===== src/rtl/axilite_param_shadow.sv =====
// rtl/axilite_param_shadow.sv - double-buffered parameter stage applied atomically at sample boundaries
module axilite_param_shadow #(
    parameter int                    DATA_SIZE   = 128,
    parameter logic [DATA_SIZE-1:0]  RESET_VALUE = '0,
    parameter int                    COUNT_WIDTH = 16,
    parameter int                    MAX_DEFER   = 1024
) (
    input  logic                   clk,
    input  logic                   rst,
    input  logic [DATA_SIZE-1:0]   regs,
    input  logic                   param_en,
    input  logic                   sample_strobe,
    input  logic                   core_busy,
    input  logic                   status_clr,
    output logic [DATA_SIZE-1:0]   active_params,
    output logic                   params_valid,
    output logic                   pending,
    output logic                   update_pulse,
    output logic [COUNT_WIDTH-1:0] update_count,
    output logic                   overrun,
    output logic                   forced
);

    localparam int DW = (MAX_DEFER > 0) ? $clog2(MAX_DEFER + 1) : 1;
    localparam logic [DW-1:0] DEFER_LIMIT = DW'(MAX_DEFER);

    typedef enum logic {S_IDLE, S_PENDING} state_t;

    state_t                 state_q, state_d;
    logic [DATA_SIZE-1:0]   staging_q, staging_d;
    logic [DATA_SIZE-1:0]   active_q, active_d;
    logic [DW-1:0]          defer_q, defer_d;
    logic [COUNT_WIDTH-1:0] count_q, count_d;
    logic                   valid_q, valid_d;
    logic                   pulse_q, pulse_d;
    logic                   overrun_q, overrun_d;
    logic                   forced_q, forced_d;

    logic timeout;
    logic apply;

    // MAX_DEFER of zero disables the timeout path entirely
    assign timeout = (MAX_DEFER != 0) && (defer_q == DEFER_LIMIT);
    assign apply   = (state_q == S_PENDING) && !core_busy && (sample_strobe || timeout);

    always_comb begin
        state_d   = state_q;
        staging_d = staging_q;
        active_d  = active_q;
        defer_d   = defer_q;
        count_d   = count_q;
        valid_d   = valid_q;
        pulse_d   = apply;
        overrun_d = overrun_q;
        forced_d  = forced_q;

        if (status_clr) begin
            overrun_d = 1'b0;
            forced_d  = 1'b0;
        end

        if (apply) begin
            active_d = staging_q;
            count_d  = count_q + 1'b1;
            valid_d  = 1'b1;
            state_d  = S_IDLE;
            if (!sample_strobe) begin
                forced_d = 1'b1;
            end
        end

        // A capture always wins the next state; old staging was already used by apply
        if (param_en) begin
            staging_d = regs;
            state_d   = S_PENDING;
            if ((state_q == S_PENDING) && !apply) begin
                overrun_d = 1'b1;
            end
        end

        if (param_en || apply || (state_q == S_IDLE)) begin
            defer_d = '0;
        end else if (defer_q != DEFER_LIMIT) begin
            defer_d = defer_q + 1'b1;
        end
    end

    always_ff @(posedge clk) begin
        if (rst) begin
            state_q   <= S_IDLE;
            staging_q <= '0;
            active_q  <= RESET_VALUE;
            defer_q   <= '0;
            count_q   <= '0;
            valid_q   <= 1'b0;
            pulse_q   <= 1'b0;
            overrun_q <= 1'b0;
            forced_q  <= 1'b0;
        end else begin
            state_q   <= state_d;
            staging_q <= staging_d;
            active_q  <= active_d;
            defer_q   <= defer_d;
            count_q   <= count_d;
            valid_q   <= valid_d;
            pulse_q   <= pulse_d;
            overrun_q <= overrun_d;
            forced_q  <= forced_d;
        end
    end

    assign active_params = active_q;
    assign params_valid  = valid_q;
    assign pending       = (state_q == S_PENDING);
    assign update_pulse  = pulse_q;
    assign update_count  = count_q;
    assign overrun       = overrun_q;
    assign forced        = forced_q;

endmodule


===== config.mk =====
export PLATFORM = ihp-sg13g2
export DESIGN_NAME = axilite_param_shadow
export DESIGN_NICKNAME = d
export VERILOG_FILES = /design/src/rtl/axilite_param_shadow.sv
export SDC_FILE = /design/constraint.sdc
export NUM_CORES = 1
export LEC_CHECK = 0
export BUFFER_PORTS_ARGS = -buffer_cell sg13g2_buf_1
export CORE_MARGIN = 17
export CORE_UTILIZATION = 55
export CTS_CLUSTER_SIZE = 4
export DETAILED_ROUTE_END_ITERATION = 10
export PLACE_DENSITY = 0.82
export SETUP_SLACK_MARGIN = 0.15
export SYNTH_ARGS = -nofsm -noshare
export SYNTH_HDL_FRONTEND = slang
export SYNTH_SLANG_ARGS = --single-unit
export TNS_END_PERCENT = 1

===== constraint.sdc =====
create_clock -name clk -period 2.05 [get_ports clk]
set_input_delay 0.205 -clock clk [delete_from_list [all_inputs] [get_ports clk]]
set_output_delay 0.205 -clock clk [all_outputs]
set_load 0.02 [all_outputs]

-- Word-level counts from Yosys, hierarchy flattened
Cells that the tools add are included.
W data, S select, Z words.
- register bits after elaboration: 288
- input bits: 134
- output and inout port bits: 149
- word-level logic and storage cells: 32
- add/subtract/negate cells: 2
- equality and inequality tests: 2
- multiplexer cells: 8
- bitwise operators: 1
- reductions and logical operators: 10
- operator list (kind ; number):
    $add A16 B1 Y16 const B ; 1
    $add A11 B1 Y11 const B ; 1
    $eq A11 B11 Y1 const B ; 1
    $ne A11 B11 Y1 const B ; 1
    $mux W1 ; 8
    $logic_and A1 B1 Y1 ; 3
    $logic_or A1 B1 Y1 ; 3
    $logic_not A1 Y1 ; 2
    $reduce_bool A2 Y1 ; 1
    $reduce_or A2 Y1 ; 1
    $not A1 Y1 ; 1

-- Logic depth before layout (Yosys ltp)
Gate-level depths: netlist (run 1).
- depth after elaboration: 7
- mapped depth: 9

-- Worst setup path before layout (run 1)
Ideal clock, no wire load.
- path kind: register -> register
- start: register count_q[1], in the netlist update_count[1]
- end: register count_q[12], in the netlist update_count[12]
- library setup time: 0.124 ns
- arrival time: 1.152 ns
- required time: 1.926 ns
- slack: 0.774 ns
- stages on the path, launching flop included: 7
- path buffers: 1
- period minus slack after synthesis: 1.276 ns
- cells stage by stage: dfrbpq_1 buf_8 nand4_1 nor4_2 nand4_1 or3_1 a21oi_2
- cells in the longest elaborated chain, start to end: 1
- RTL lines (element ; line ; text):
    start, declared ; 33 ; logic [COUNT_WIDTH-1:0] count_q, count_d;
    start signal, assigned ; 104 ; count_q <= count_d;
    $add A16 B1 Y16 ; 64 ; count_d = count_q + 1'b1;
No other way between the ends.
A chain may end at the register's enable or synchronous reset.

-- Worst setup path after layout (run 1)
- start: register defer_q[6]
- end: register active_q[126], in the netlist active_params[126]
- cells in the longest elaborated chain, start to end: 3
- RTL lines (element ; line ; text):
    start, declared ; 32 ; logic [DW-1:0] defer_q, defer_d;
    start signal, assigned ; 103 ; defer_q <= defer_d;
    $eq A11 B11 Y1 ; 43 ; assign timeout = (MAX_DEFER != 0) && (defer_q == DEFER_LIMIT);
    $logic_or A1 B1 Y1 ; 44 ; assign apply = (state_q == S_PENDING) && !core_busy && (sample_strobe || timeout);
    $logic_and A1 B1 Y1 ; 44 ;
    end signal, assigned ; 102 ; active_q <= active_d;
    end, declared ; 31 ; logic [DATA_SIZE-1:0] active_q, active_d;
No other way between the ends.

==> flow_metrics.py, run 1 <==
metrics = {
    "status": {
        "status": "finished with violations",
        "violations": "max-fanout violations",
    },
    "detailed_routing": {
        "drc_errors": 0,
        "wirelength_mm": 53.0,
        "num_vias": 11400,
        "drtPass1Iterations": 5,
        "routed_via_density": 5.41,
        "wl_per_cell_um": 25.2,
        "drtAntennaViolNets": 0,
        "first_iter_violations": 877,
    },
    "worst_setup_path": {
        "worst_setup_path_end_kind": "flop",
        "critical-path-max-stage-delay_ns": 0.22,
        "required_ns": 2.29,
        "path_max_fanout": 8,
        "crit_path_frequent_cell": "buf_1",
        "worstPathCellList": "nor3_1, nand4_1, a21oi_1, buf_1, buf_1, buf_1, nand2_1, a21oi_1",
        "setup.worst_path.class": "reg -> reg",
        "startpoint_type": "flop",
        "slowest_stage": "nand4_1",
        "arrival_ns": 1.97,
    },
    "floorplanning": {
        "initial_core_util_pct": 55.8,
        "io_pins": 283,
        "num_tap_cells": 0,
        "die_y_um": 236,
        "die_area_mm2": 0.0559,
        "dieWidth_um": 236,
        "core.rowCount": 53,
        "coreArea_mm2": 0.0404,
    },
    "timing": {
        "maxSlewHeadroom_pct": 85.4,
        "fanout_violations": 1,
        "hold_viol_final": 0,
        "period_needed_ns": 1.73,
        "fmax_mhz": 577,
        "rsz0062_at_grt": "no",
        "period_share_pct": 84.6,
        "finalSetupViolCount": 0,
        "maxSlewViolCount": 0,
        "worst_pin_slew_ns": 0.367,
        "setup_tns_ns": 0,
        "skew_ns": 0.00868,
    },
    "cells_and_area": {
        "area_delta_synth_final_pct": 46.3,
        "diodes": 0,
        "fin_area_mm2": 0.0329,
        "layout.nets": 2230,
        "drive_gt1_share_pct": 5.57,
        "regArea_mm2": 0.0141,
        "fillCellCount": 1412,
        "multi_input_area_mm2": 0.00751,
    },
    "place": {
        "dpl-instance-area_mm2": 0.0269,
        "place_congestion": 0.553,
        "port_buffers": 282,
        "dp_hpwl_mm": 35.5,
    },
    "synth": {
        "synth_seq_cells": 288,
        "ys_seq_area_share_pct": 62.7,
        "synthesis.area_mm2": 0.0225,
        "yosys_warnings": 1,
        "synth_ff_type": "dfrbpq_1",
        "syn_inst": 1284,
        "avgSynthCellArea_um2": 17.5,
        "yosysUniqueCellTypes": 32,
    },
    "pwr": {
        "p_per_area_mw_per_mm2": 537,
        "p_leak_nw": 755,
        "power_w": 0.0177,
        "ir_worst_vdd_mv": 9.42,
    },
    "clock_network": {
        "cts_max_path_buffers": 3,
        "clkTransAtPathRegs_ns": 0.02,
        "cts-root-buf": "buf_8",
        "clock-sinks": 288,
        "cts_max_level": 4,
        "postCtsSetupBuffers": 0,
        "cts_tree": "built",
        "cts_buffers": 89,
        "insertion_delay_ns": 0.39,
    },
    "flow_run": {
        "maxCapViolCount": 0,
    },
    "global_route": {
        "grt.total_usage_pct": 12.2,
        "grt_pass1_vias": 11400,
        "grt_pass1_wl_mm": 80.5,
        "grt-ovfl-total": 0,
        "antenna_found_initial": 0,
        "grt_start_max_net_pins": 17,
    },
    "min_path": {
        "hold_path.class": "in -> reg",
    },
}
-- sequential cells by signal, indices dropped and copies added (netlist names) --
signal,cells
pending,1
forced,1
update_count,16
active_params,128
staging_q,128
params_valid,1
defer_q,11
update_pulse,1
overrun,1
-- synthesized netlist by cell type, types with 3 or more instances --
| library cell | n | area (um2) |
|---|---|---|
| nand2_1 | 394 | 2860 |
| dfrbpq_1 | 288 | 14100 |
| a21oi_1 | 270 | 2450 |
| nand2b_1 | 129 | 1170 |
| buf_1 | 68 | 494 |
| nor2_1 | 21 | 152 |
| buf_2 | 20 | 181 |
| o21ai_1 | 13 | 118 |
| nand4_1 | 10 | 109 |
| inv_1 | 9 | 49.0 |
| buf_4 | 8 | 116 |
| nand3_1 | 8 | 72.6 |
| or3_1 | 8 | 102 |
| xor2_1 | 7 | 102 |
| xnor2_1 | 5 | 72.6 |
| nor2b_1 | 3 | 27.2 |
-- path summary, 6_finish.rpt --
path | start | endpoint | slack [ns] | cells past startpoint
max | defer_q[6] | active_params[126] | 0.32 | 8
min | regs[7] | staging_q[7] | 0.02 | 3
max reg2reg | defer_q[6] | active_params[126] | 0.32 | 8
min reg2reg | staging_q[86] | active_params[86] | 0.29 | 2
-- metrics by stage --
step | setup WS [ns] | utilization, % | hold WS (ns) | instances
after floorplan | 0.774 | - | 0.274 | 1571
after global placement | 0.506 | 66.7 | 0.277 | 1906
after detailed placement | 0.431 | 66.7 | 0.282 | 1906
after CTS | 0.380 | 81.4 | 0.000309 | 2098
after global routing | 0.135 | 81.6 | 0.00197 | 2102
final | 0.316 | 81.6 | 0.0180 | 2102
-- area by class of cell --
type / instances / area share, %
Clock buffer: 97 / 13.3
Inverter: 9 / 0.149
Multi-Input combinational cell: 888 / 22.8
Sequential cell: 288 / 42.8
Tie cell: 288 / 6.35
Timing Repair Buffer: 532 / 14.6
-- where the power goes --
| part | internal [W] | total [W] | switching, W |
|---|---|---|---|
| clock | 0.00680 | 0.00917 | 0.00237 |
| combinational | 0.000286 | 0.000645 | 0.000359 |
| sequential | 0.00782 | 0.00788 | 0.0000597 |
| total | 0.0149 | 0.0177 | 0.00278 |
-- cell usage in the layout, fill, tap and decap left out, drive strengths merged --
cell type | netlist | routed
tiehi | 1 | 288
dlygate4sd3 | 0 | 99
nand3b | 2 | 2
nand2 | 394 | 394
and2 | 1 | 1
or4 | 1 | 1
a21o | 1 | 1
nor3 | 2 | 2
xor2 | 7 | 7
or3 | 8 | 8
nor4 | 4 | 4
nor2b | 3 | 3
and4 | 2 | 2
and3 | 1 | 1
nor2 | 21 | 21
nand2b | 129 | 129
inv | 9 | 9
or2 | 1 | 1
buf | 98 | 530
xnor2 | 5 | 5
o21ai | 13 | 13
a22oi | 1 | 1
mux2 | 2 | 2
nand4 | 10 | 10
nand3 | 8 | 8
dfrbpq | 288 | 288
a21oi | 272 | 272
-- what timing repair did --
action                     in CTS  in global routing
hold endpoints to repair       95                  4
gates resized for setup         0                  2
setup endpoints to repair       0                  1
hold buffers                   95                  4
-- cell families after synthesis --
group,after synthesis,share of synthesized area [%]
AO/OA/AOI/OAI,287,11.6
XOR/XNOR,12,0.774
buffers and inverters,107,3.94
flip-flops,288,62.7
multiplexers,2,0.161
other,1,0.0322
AND/OR/NAND/NOR,587,20.8
-- worst max-delay path, delay by kind of cell, from the launching register on --
family                 cells  cell delay [ns]
AO/OA/AOI/OAI              2             0.27
buffers and inverters      3             0.63
flip-flops                 1             0.21
AND/OR/NAND/NOR            3             0.49
-- layer usage --
layer	vias to the layer above	share of wire [%]	wire (um)	GRT usage, %
Metal1	5782	-	-	-
Metal2	5173	57	30100	33.9
Metal3	415	37	19700	16.3
Metal4	3	6.0	3190	0.707
Metal5	-	0.045	24	0
No activity file was read; power rests on OpenSTA's default activity.
==> run 2, diff against run 1 <==
CORE_UTILIZATION = 49   (was 55)
PLACE_DENSITY = 0.78   (was 0.82)
clock period = 1.5 ns   (was 2.05 ns; I/O delays follow)
==> flow_metrics.py, run 2 (same netlist as run 1, synthesis figures left out) <==
metrics = {
    "status": {
        "status": "finished with violations",
        "violations": "max-fanout violations",
    },
    "place": {
        "dp_hpwl_mm": 36.2,
        "port_buffers": 282,
        "dp.cells": 1923,
        "place_congestion": 0.550,
    },
    "clock_network": {
        "cts-root-buf": "buf_8",
        "clock-sinks": 288,
        "cts_buffers": 89,
        "cts_max_path_buffers": 3,
        "cts_tree": "built",
        "clkTransAtPathRegs_ns": 0.02,
        "insertion_delay_ns": 0.39,
        "cts_max_level": 4,
    },
    "timing": {
        "worst_pin_slew_ns": 0.317,
        "maxSlewHeadroom_pct": 87.3,
        "period_share_pct": 92.0,
        "skew_ns": 0.00986,
        "rsz0062_at_grt": "yes",
        "hold_viol_final": 0,
        "setup_tns_ns": 0,
        "fmax_mhz": 725,
        "maxSlewViolCount": 0,
        "finalSetupViolCount": 0,
        "fanout_violations": 1,
        "period_needed_ns": 1.38,
    },
    "floorplanning": {
        "initial_core_util_pct": 49.7,
        "coreArea_mm2": 0.0453,
        "io_pins": 283,
        "core.rowCount": 56,
        "num_tap_cells": 0,
        "dieWidth_um": 248,
        "die_area_mm2": 0.0617,
        "die_y_um": 248,
    },
    "pwr": {
        "ir_worst_vdd_mv": 9.32,
        "p_per_area_mw_per_mm2": 706,
        "p_leak_nw": 1000,
    },
    "min_path": {
        "hold_depth": 3,
        "hold_path.class": "in -> reg",
        "hp-start": "param_en",
    },
    "cells_and_area": {
        "layout.cells.non_filler": 2156,
        "diodes": 0,
        "layout_common_cells": "buf_1, nand2_1, tiehi, dfrbpq_1, a21oi_1",
        "area_delta_synth_final_pct": 52.6,
        "layout_commonest_cell": "buf_1",
        "drive_gt1_share_pct": 9.32,
        "layout.nets": 2284,
    },
    "detailed_routing": {
        "wl_metal3_mm": 19.9,
        "drc_errors": 0,
        "wl_metal4_mm": 2.77,
        "first_iter_violations": 823,
        "drtPass1Iterations": 5,
        "drtAntennaViolNets": 0,
        "routed_via_density": 5.39,
        "wl_per_cell_um": 25.2,
        "wl_metal2_mm": 31.7,
        "wirelength_mm": 54.3,
        "num_vias": 11600,
    },
    "worst_setup_path": {
        "setup.worst_path.class": "reg -> reg",
        "path_max_fanout": 8,
        "arrival_ns": 1.62,
        "cp-startpoint": "defer_q[9]",
        "required_ns": 1.74,
        "r2r-start": "defer_q[9]",
        "startpoint_type": "flop",
        "worst_setup_path_end_kind": "flop",
        "r2r_cells": 9,
    },
    "global_route": {
        "antenna_found_initial": 0,
        "grt.total_usage_pct": 11.4,
        "grt_pass1_wl_mm": 82.6,
        "grt-ovfl-total": 0,
        "grt_start_max_net_pins": 17,
        "grt_pass1_vias": 11600,
    },
    "flow_run": {
        "maxCapViolCount": 0,
    },
}
run 2: changes by cell type in the layout (fill, tap and decap cells not counted), moves of 11 or more:
cell | before | now
buf_8 | 1 | 26
nand2_2 | 0 | 15
buf_1 | 418 | 388
buf_2 | 12 | 31
nand2_1 | 394 | 379
dlygate4sd3_1 | 99 | 130
a21oi_2 | 2 | 13
a21oi_1 | 270 | 259
run 2: timing repair:
action / in CTS / in global routing
hold endpoints to repair: 130 / 0
setup endpoints to repair: 134 / 158
setup buffers: 2 / 4
pin swaps: 2 / 8
gates resized for setup: 4 / 88
hold buffers: 130 / 0
run 2: where the power goes:
part	total, W	internal (W)	switching, W
Sequential	0.0108	0.0107	0.0000794
Combinational	0.00101	0.000494	0.000517
Clock	0.0125	0.00929	0.00320
Total	0.0243	0.0205	0.00380
run 2: per-stage QoR:
stage	setup slack, ns	power, W	area (um2)	utilization (%)	hold WS (ns)
6_report	0.120	0.0243	34400	75.8	0.104
5_1_grt	0.0403	0.0248	34400	75.8	0.0818
4_1_cts	0.0902	0.0242	33800	74.7	0.0634
3_5_place_dp	0.0637	0.0115	27300	60.2	0.281
3_3_place_gp	0.128	0.0115	27300	60.2	0.276
2_1_floorplan	0.224	0.0112	24600	-	0.256
run 2: routing by layer:
layer   up-vias  part of all wire, %  GRT usage [%]
Metal1     5895                    -              -
Metal4        0                  5.1          0.464
Metal2     5363                   58           31.9
Metal5        -                    0              0
Metal3      357                   37           15.1
run 2: final timing paths:
| path | to | slack [ns] |
|---|---|---|
| min reg2reg | active_params[75] | 0.29 |
| max reg2reg | active_params[18] | 0.12 |
| min | staging_q[116] | 0.10 |
| max | active_params[18] | 0.12 |
run 2: critical path, cell delays in order (launching register included):
cell and delay [ns]:
dfrbpq_2 0.19, nor4_2 0.17, nand4_1 0.15, buf_2 0.13, a21oi_2 0.11, buf_8 0.12
buf_8 0.09, buf_8 0.08, nand2_2 0.06, a21oi_2 0.12
run 2: final cells by class:
cell class	count	area [um2]
clock buffer	97	4380
fill	1742	11000
inverter	9	49.0
multi-input combinational	888	7650
sequential	288	14100
tie	288	2090
timing repair buffer	586	6080
==> run 3, diff against run 2 <==
CORE_ASPECT_RATIO = 1.5   (was unset)
CORE_UTILIZATION = 55   (was 49)
PLACE_DENSITY = 0.82   (was 0.78)
clock period = 1.6 ns   (was 1.5 ns; I/O delays follow)
==> flow_metrics.py, run 3 (same netlist as run 1, synthesis figures left out) <==
metrics = {
    "cells_and_area": {
        "drive_gt1_share_pct": 7.32,
        "layout.cells.non_filler": 2145,
        "diodes": 0,
        "fin_area_mm2": 0.0338,
        "layout_common_cells": "buf_1, nand2_1, tiehi, dfrbpq_1, a21oi_1",
        "postLayoutCoreUtil_pct": 83.5,
        "multi_input_area_mm2": 0.00756,
        "fillCellCount": 1256,
        "regArea_mm2": 0.0141,
        "layout.nets": 2273,
        "area_delta_synth_final_pct": 50.0,
        "layout_commonest_cell": "buf_1",
    },
    "floorplanning": {
        "num_tap_cells": 0,
        "die_area_mm2": 0.0561,
        "core.rowCount": 65,
        "coreArea_mm2": 0.0405,
        "dieWidth_um": 199,
        "io_pins": 283,
        "die_y_um": 282,
        "initial_core_util_pct": 55.7,
    },
    "detailed_routing": {
        "drc_errors": 0,
        "wirelength_mm": 64.2,
        "wl_per_cell_um": 29.9,
        "first_iter_violations": 1082,
        "routed_via_density": 5.91,
        "drtAntennaViolNets": 0,
        "num_vias": 12700,
        "drtPass1Iterations": 5,
    },
    "pwr": {
        "p_leak_nw": 751,
        "ir_worst_vdd_mv": 13.1,
        "p_per_area_mw_per_mm2": 679,
    },
    "clock_network": {
        "cts_buffers": 89,
        "clock-sinks": 288,
        "cts_max_level": 4,
        "clkTransAtPathRegs_ns": 0.02,
        "insertion_delay_ns": 0.40,
        "cts_tree": "built",
        "cts-root-buf": "buf_8",
        "cts_max_path_buffers": 3,
    },
    "timing": {
        "worst_pin_slew_ns": 0.341,
        "setup_tns_ns": 0,
        "rsz0062_at_grt": "yes",
        "skew_ns": 0.00846,
        "setup_slack_ns": 0.153,
        "period_share_pct": 90.4,
        "maxSlewViolCount": 0,
        "hold_viol_final": 0,
        "period_needed_ns": 1.45,
        "finalSetupViolCount": 0,
        "fanout_violations": 1,
        "maxSlewHeadroom_pct": 86.4,
        "fmax_mhz": 691,
    },
    "global_route": {
        "grt_pass1_vias": 12400,
        "grt_start_max_net_pins": 17,
        "grt-ovfl-total": 0,
        "grt.total_usage_pct": 15.0,
        "antenna_found_initial": 0,
        "grt_pass1_wl_mm": 96.3,
    },
    "worst_setup_path": {
        "required_ns": 1.87,
        "slowest_stage": "nand4_1",
        "cp_num_buf_inv": 3,
        "worstPathCellList": "nor4_2, nand4_1, a21oi_2, buf_8, buf_8, buf_2, nand2_1, a21oi_2",
        "startpoint_type": "flop",
        "setup.worst_path.class": "reg -> reg",
        "crit_family": "simple AND/OR/NAND/NOR gates",
        "path_max_fanout": 8,
        "arrival_ns": 1.71,
        "worst_setup_path_end_kind": "flop",
        "critical-path-max-stage-delay_ns": 0.23,
    },
    "place": {
        "dp_hpwl_mm": 35.9,
        "dp_slack_ns": 0.109,
        "place_congestion": 0.570,
        "port_buffers": 282,
        "dp.cells": 1916,
        "dpl-instance-area_mm2": 0.0271,
    },
    "status": {
        "violations": "max-fanout violations",
        "status": "finished with violations",
    },
    "min_path": {
        "hold_path.class": "in -> reg",
    },
    "flow_run": {
        "maxCapViolCount": 0,
    },
}
[run 3: changes by cell type in the layout (fill, tap and decap cells not counted), sizes merged]
cell	before	now
buf	553	543
dlygate4sd3	130	129
[run 3: layer usage]
layer	global-route usage [%]	vias up	part of all wire, %	routed length (um)
Metal1	-	5865	-	-
Metal2	41.8	6014	54	34800
Metal3	18.5	777	35	22800
Metal4	2.30	12	10	6540
Metal5	0	-	0.075	48
[run 3: power breakdown]
| group | total [W] | internal [W] | switching (W) |
|---|---|---|---|
| clock network | 0.0119 | 0.00872 | 0.00317 |
| registers | 0.0101 | 0.0100 | 0.0000876 |
| logic | 0.000948 | 0.000425 | 0.000523 |
| total | 0.0229 | 0.0192 | 0.00379 |
[run 3: per-stage QoR]
stage	total power (W)	hold WS [ns]
2_1_floorplan	0.0105	0.266
3_5_place_dp	0.0108	0.277
3_3_place_gp	0.0108	0.274
5_1_grt	0.0233	0.107
6_report	0.0229	0.114
4_1_cts	0.0227	0.0661
[run 3: final cells by class]
type                    instances  share of cell area, %
repair buffers                575                   16.5
flip-flops and latches        288                   41.8
clock buffers                  97                   13.0
inverters                       9                  0.145
multi-input cells             888                   22.4
tie cells                     288                   6.19
[run 3: worst paths after layout]
path                  from                end  slack [ns]  cells after the start
max             defer_q[2]  active_params[79]        0.15                      8
min          sample_strobe             forced        0.11                      4
max reg2reg     defer_q[2]  active_params[79]        0.15                      8
min reg2reg  staging_q[15]  active_params[15]        0.29                      2
[run 3: worst min-delay path: stages]
cell	delay [ns]
buf_1	0.09
inv_1	0.10
a22oi_1	0.08
nor2_1	0.04
[run 3: repair_timing]
| action | in CTS | in global routing |
|---|---|---|
| setup buffers | 0 | 3 |
| resized for setup | 0 | 33 |
| setup endpoints to repair | 32 | 136 |
| pin swaps | 1 | 4 |
| hold buffers | 129 | 0 |
| cloned | 0 | 0 |
| hold endpoints to repair | 129 | 0 |
